### config.mk
export PLATFORM = asap7
export DESIGN_NAME = fp_addsub_sched
export DESIGN_NICKNAME = d
export VERILOG_FILES = /design/src/rtl/fp_addsub_sched.sv
export SDC_FILE = /design/constraint.sdc
export NUM_CORES = 1
export LEC_CHECK = 0
export ABC_AREA = 1
export BUFFER_PORTS_ARGS = -buffer_cell BUFx2_ASAP7_75t_R
export CAP_MARGIN = 0
export CELL_PAD_IN_SITES_DETAIL_PLACEMENT = 0
export CELL_PAD_IN_SITES_GLOBAL_PLACEMENT = 1
export CORE_MARGIN = 1
export CORE_UTILIZATION = 43
export CORNER = WC
export DETAILED_ROUTE_END_ITERATION = 8
export GPL_ROUTABILITY_DRIVEN = 1
export PLACE_DENSITY_LB_ADDON = 0.1
export REMOVE_ABC_BUFFERS = 1
export SYNTH_ARGS = -nofsm -noshare
export SYNTH_HDL_FRONTEND = slang
export SYNTH_SLANG_ARGS = --single-unit
### constraint.sdc
# times in ps, capacitances in fF
create_clock -name clk -period 1570 [get_ports clk]
set_input_delay 471 -clock clk [delete_from_list [all_inputs] [get_ports clk]]
set_output_delay 471 -clock clk [all_outputs]
set_load 2 [all_outputs]
### src/rtl/fp_addsub_sched.sv
// fp_addsub_sched: shares one fixed-latency, fully pipelined single-precision
// add/sub unit between NUM_REQ requesters. A round-robin arbiter issues at most
// one op per cycle, a tag shift register routes each result back to its owner,
// and a drain FSM stops issue and reports when the pipeline is empty.
// Optional macro FP_SCHED_FIXED_PRIO_EN: fixed priority (lowest index wins)
// instead of round robin; the RR pointer is removed.
`timescale 1ns/1ps
module fp_addsub_sched #(
  parameter int NUM_REQ = 4,
  parameter int IDW     = 2,
  parameter int LATENCY = 7
) (
  input  logic                 clk,
  input  logic                 rst_n,
  input  logic [NUM_REQ-1:0]   req_valid,
  output logic [NUM_REQ-1:0]   req_ready,
  input  logic [32*NUM_REQ-1:0] req_dataa,
  input  logic [32*NUM_REQ-1:0] req_datab,
  input  logic [NUM_REQ-1:0]   req_sub,
  input  logic                 drain_req,
  output logic [31:0]          fpu_dataa,
  output logic [31:0]          fpu_datab,
  input  logic [31:0]          fpu_result,
  output logic [NUM_REQ-1:0]   resp_valid,
  output logic [IDW-1:0]       resp_id,
  output logic [31:0]          resp_data,
  output logic                 drained,
  output logic [3:0]           inflight
);

  typedef enum logic [1:0] {ST_RUN, ST_DRAIN, ST_HALT} state_t;

  state_t               r_state;
  state_t               w_state_nxt;

  logic [31:0]          w_a [NUM_REQ];
  logic [31:0]          w_b [NUM_REQ];

  logic [NUM_REQ-1:0]   w_grant;
  logic [IDW-1:0]       w_gnt_id;
  logic [IDW-1:0]       w_cand;
  logic                 w_found;
  logic                 w_accept;
  logic                 w_tag_out;

  logic [31:0]          r_fpu_a;
  logic [31:0]          r_fpu_b;
  logic [LATENCY-1:0]   r_tag_vld;
  logic [IDW-1:0]       r_tag_id [LATENCY];
  logic                 r_pend_vld;
  logic [IDW-1:0]       r_pend_id;
  logic [NUM_REQ-1:0]   r_resp_valid;
  logic [IDW-1:0]       r_resp_id;
  logic [31:0]          r_resp_data;
  logic [3:0]           r_inflight;

`ifndef FP_SCHED_FIXED_PRIO_EN
  logic [IDW-1:0]       r_ptr;
`endif

  for (genvar g = 0; g < NUM_REQ; g++) begin : g_unpack
    assign w_a[g] = req_dataa[32*g +: 32];
    assign w_b[g] = req_datab[32*g +: 32];
  end

  // Arbiter: pick the first valid requester after the pointer (or lowest index); only in RUN with no drain request
  always_comb begin
    w_grant  = '0;
    w_gnt_id = '0;
    w_cand   = '0;
    w_found  = 1'b0;
    if (r_state == ST_RUN && !drain_req) begin
      for (int unsigned k = 0; k < NUM_REQ; k++) begin
`ifdef FP_SCHED_FIXED_PRIO_EN
        w_cand = IDW'(k);
`else
        w_cand = IDW'((32'(r_ptr) + k + 32'd1) % 32'(NUM_REQ));
`endif
        if (!w_found && req_valid[w_cand]) begin
          w_found  = 1'b1;
          w_gnt_id = w_cand;
        end
      end
      if (w_found) begin
        w_grant = NUM_REQ'(1) << w_gnt_id;
      end
    end
  end

  assign w_accept  = w_found;
  assign w_tag_out = r_tag_vld[LATENCY-1];

`ifndef FP_SCHED_FIXED_PRIO_EN
  // Round-robin pointer remembers the last accepted requester
  always_ff @(posedge clk or negedge rst_n) begin
    if (!rst_n) begin
      r_ptr <= IDW'(NUM_REQ - 1);
    end else if (w_accept) begin
      r_ptr <= w_gnt_id;
    end
  end
`endif

  // Operand registers to the shared unit; B sign flipped for subtract
  always_ff @(posedge clk or negedge rst_n) begin
    if (!rst_n) begin
      r_fpu_a <= '0;
      r_fpu_b <= '0;
    end else if (w_accept) begin
      r_fpu_a <= w_a[w_gnt_id];
      r_fpu_b <= {w_b[w_gnt_id][31] ^ req_sub[w_gnt_id], w_b[w_gnt_id][30:0]};
    end
  end

  // Tag shift register tracks owner of each in-flight op, plus one pending stage aligned to fpu_result
  always_ff @(posedge clk or negedge rst_n) begin
    if (!rst_n) begin
      r_tag_vld  <= '0;
      r_pend_vld <= 1'b0;
      r_pend_id  <= '0;
      for (int unsigned k = 0; k < LATENCY; k++) begin
        r_tag_id[k] <= '0;
      end
    end else begin
      r_tag_vld   <= {r_tag_vld[LATENCY-2:0], w_accept};
      r_tag_id[0] <= w_gnt_id;
      for (int unsigned k = 1; k < LATENCY; k++) begin
        r_tag_id[k] <= r_tag_id[k-1];
      end
      r_pend_vld <= w_tag_out;
      r_pend_id  <= r_tag_id[LATENCY-1];
    end
  end

  // Response register: capture the unit result for the pending tag
  always_ff @(posedge clk or negedge rst_n) begin
    if (!rst_n) begin
      r_resp_valid <= '0;
      r_resp_id    <= '0;
      r_resp_data  <= '0;
    end else if (r_pend_vld) begin
      r_resp_valid <= NUM_REQ'(1) << r_pend_id;
      r_resp_id    <= r_pend_id;
      r_resp_data  <= fpu_result;
    end else begin
      r_resp_valid <= '0;
    end
  end

  // In-flight counter: up on accept, down when a valid tag leaves the last stage
  always_ff @(posedge clk or negedge rst_n) begin
    if (!rst_n) begin
      r_inflight <= '0;
    end else begin
      case ({w_accept, w_tag_out})
        2'b10:   r_inflight <= r_inflight + 4'd1;
        2'b01:   r_inflight <= r_inflight - 4'd1;
        default: r_inflight <= r_inflight;
      endcase
    end
  end

  // Drain FSM state register
  always_ff @(posedge clk or negedge rst_n) begin
    if (!rst_n) begin
      r_state <= ST_RUN;
    end else begin
      r_state <= w_state_nxt;
    end
  end

  // Drain FSM next-state: HALT only once no tag and no pending response remain
  always_comb begin
    w_state_nxt = r_state;
    case (r_state)
      ST_RUN: begin
        if (drain_req) w_state_nxt = ST_DRAIN;
      end
      ST_DRAIN: begin
        if (!drain_req)                             w_state_nxt = ST_RUN;
        else if (r_inflight == 4'd0 && !r_pend_vld) w_state_nxt = ST_HALT;
      end
      ST_HALT: begin
        if (!drain_req) w_state_nxt = ST_RUN;
      end
      default: w_state_nxt = ST_RUN;
    endcase
  end

  assign req_ready  = w_grant;
  assign fpu_dataa  = r_fpu_a;
  assign fpu_datab  = r_fpu_b;
  assign resp_valid = r_resp_valid;
  assign resp_id    = r_resp_id;
  assign resp_data  = r_resp_data;
  assign drained    = (r_state == ST_HALT);
  assign inflight   = r_inflight;

endmodule

==> flow_metrics.tcl <==
set metrics [dict create \
    gr-total-overflow 0 \
    vias 11600 \
    ys_seq_elements 134 \
    yosys.cell_types.count 29 \
    critPathMaxFanout 64 \
    crit_path_end_kind "output port" \
    layout_commonest_cell "BUFx2" \
    final_util 0.549 \
    antenna_left 0 \
    cts_sinks 134 \
    fin_cells 1737 \
    dp.cells 1705 \
    slew_headroom 0.177 \
    htreeDepth 4 \
    wl_per_cell_microns 2.24 \
    drtIter0Drc 167 \
    cpMostUsedCell "BUFx2" \
    fin_crit_sh 0.848 \
    min_period_ps 1332 \
    drive_gt1_frac 0.343 \
    yosysTopAreaCell "DFFASRHQNx1" \
    port_buffers 409 \
    final_cell_mix "412 x BUFx2, 201 x OAI21x1, 145 x INVx1" \
    avgSynthCellArea_sq_um 0.133 \
    cts_root_buffer "BUFx4" \
    ir_drop_uv 2510 \
    initial_core_util 0.434 \
    drc_errors 0 \
    nets 1889 \
    area_growth_pct 26.4 \
    hpwl_microns 2840 \
    tightestPinTransition_ps 263 \
    fp-row-count 68 \
    wl_microns 3890 \
    post-cts-setup-buffer-count 0 \
    yosysSeqAreaShare 0.345 \
    drtPass1Iterations 4 \
    grt_max_degree 83 \
    netlist_instances 1105 \
    p_leak_uw 1.69 \
    gp_congestion 0.557 \
    final.setup.tns_ps 0 \
    grt_pass1_wl_microns 5920 \
    track_usage 0.113 \
    clkTransAtPathRegs_ps 28 \
    cp_num_buf_inv 3 \
    first_global_vias 11400 \
    critical_path_class "input port to output port" \
    hp-class "register to register" \
    grt_setup_unrepaired "no" \
    synthDominantCellAreaShare 0.345 \
    power_density_nw_per_um2 3090 \
    crit_family "buffers and inverters" \
    cpPeakStageDelay_ps 75 \
    finalHoldViolCount 0 \
    ff2ff_setup_slack_ps 628 \
    clock_latency_ps 128 \
    synth_area_leaders "DFFASRHQNx1 35%, OAI21x1 16%, NAND2x1 8.2%" \
    cts_tree "done" \
    yosys_warnings 1 \
    antenna_cells 0 \
    syn_area_sq_um 147 \
    ctsResizeCount 0 \
    outcome "complete, no violations" \
    worstPathArrival_ps 861 \
    cp_cell_sequence "BUFx2 > OR3x1 > BUFx6f > AOI21x1 > AND3x1 > BUFx2" \
    required_ps 1099 \
    via_per_inst 6.65 \
    numCtsBuffers 17 \
    cap_violations 0 \
    holdBufCountCts 0 \
    worstSetupStartpointType "input port" \
    slew_viol_final 0 \
    finalSetupViolCount 0 \
    die_w_microns 20.5 \
    skew_ps 8.55 \
    crit_slowest_cell "AOI21x1" \
    num_io_pins 410 \
    core_area_sq_um 339 \
    max_freq_mhz 751 \
    cts_buffer_depth 2 \
    dieArea_sq_um 420 \
    die_h_microns 20.5 \
]
-- synth_stat cells --
library cell	number
OAI21x1	201
INVx1	148
NAND2x1	138
DFFASRHQNx1	134
AND3x1	69
NAND3x1	65
NOR3x1	64
OA21x2	64
NOR2x1	53
BUFx2	51
AO21x1	39
BUFx3	20
BUFx4f	9
XOR2x2	7
AOI21x1	6
BUFx4	6
BUFx6f	6
NAND2x2	5
AND2x2	4
INVx2	4
BUFx12f	3
FAx1	2
AND5x1	1
BUFx5	1
NOR2x2	1
OA211x2	1
OR3x1	1
TIEHIx1	1
XNOR2x2	1
-- power breakdown --
group / internal, uW / switching, uW / leakage (uW)
sequential: 123 / 16.1 / 0.301
clock: 40.5 / 38.8 / 0.0983
combinational: 124 / 232 / 1.29
total: 287 / 287 / 1.69
-- sequential cells by signal (all words and copies together), names as in the netlist --
signal,cells
r_ptr,2
r_state,2
fpu_datab,32
r_pend_vld,1
resp_data,32
resp_id,2
inflight,4
fpu_dataa,32
r_tag_id,14
r_tag_vld,7
r_pend_id,2
resp_valid,4
-- cell type report --
| class | count | area (sq um) |
|---|---|---|
| clock buffers | 17 | 3.37 |
| clock inverters | 15 | 2.71 |
| fillers | 1993 | 153 |
| inverters | 152 | 6.82 |
| multi-input cells | 722 | 80.8 |
| flip-flops and latches | 134 | 50.8 |
| well taps | 136 | 3.97 |
| tie cells | 134 | 5.86 |
| repair buffers | 427 | 31.8 |
-- kinds of logic after synthesis --
group / share of synthesized area
AND/OR/NAND/NOR: 0.305
AO/OA/AOI/OAI: 0.232
buffers and inverters: 0.106
flip-flops: 0.345
XOR/XNOR: 0.00872
adder cells (fa/ha/maj): 0.00277
other: 0.000297
-- metrics by stage --
| stage | hold WS, ps | worst slack, ps | total power, uW | area [sq um] |
|---|---|---|---|---|
| floorplan | 67.2 | -2006 | 455 | 144 |
| global placement | 67.3 | 246 | 499 | 180 |
| detailed placement | 67.6 | 246 | 500 | 180 |
| CTS | 59.3 | 244 | 581 | 186 |
| global route | 62.7 | 226 | 601 | 186 |
| finish | 58.2 | 238 | 576 | 186 |
-- final timing paths --
check,startpoint,depth (start not counted),to
setup / recovery,drain_req,6,req_ready[0]
hold / removal,r_tag_id[6],1,r_tag_id[4]
setup reg to reg,r_ptr[0],12,fpu_dataa[4]
hold reg to reg,r_tag_id[6],1,r_tag_id[4]
max in group asynchronous,rst_n,2,resp_data[30]
min in group asynchronous,rst_n,1,fpu_dataa[22]
-- metal layers --
| layer | wire [microns] | GRT usage |
|---|---|---|
| M2 | 1350 | 0.242 |
| M3 | 1700 | 0.204 |
| M4 | 555 | 0.0626 |
| M5 | 286 | 0.0538 |
| M6 | 0 | 0 |
| M7 | 0 | 0 |
Power figures use the tool's default switching activity.
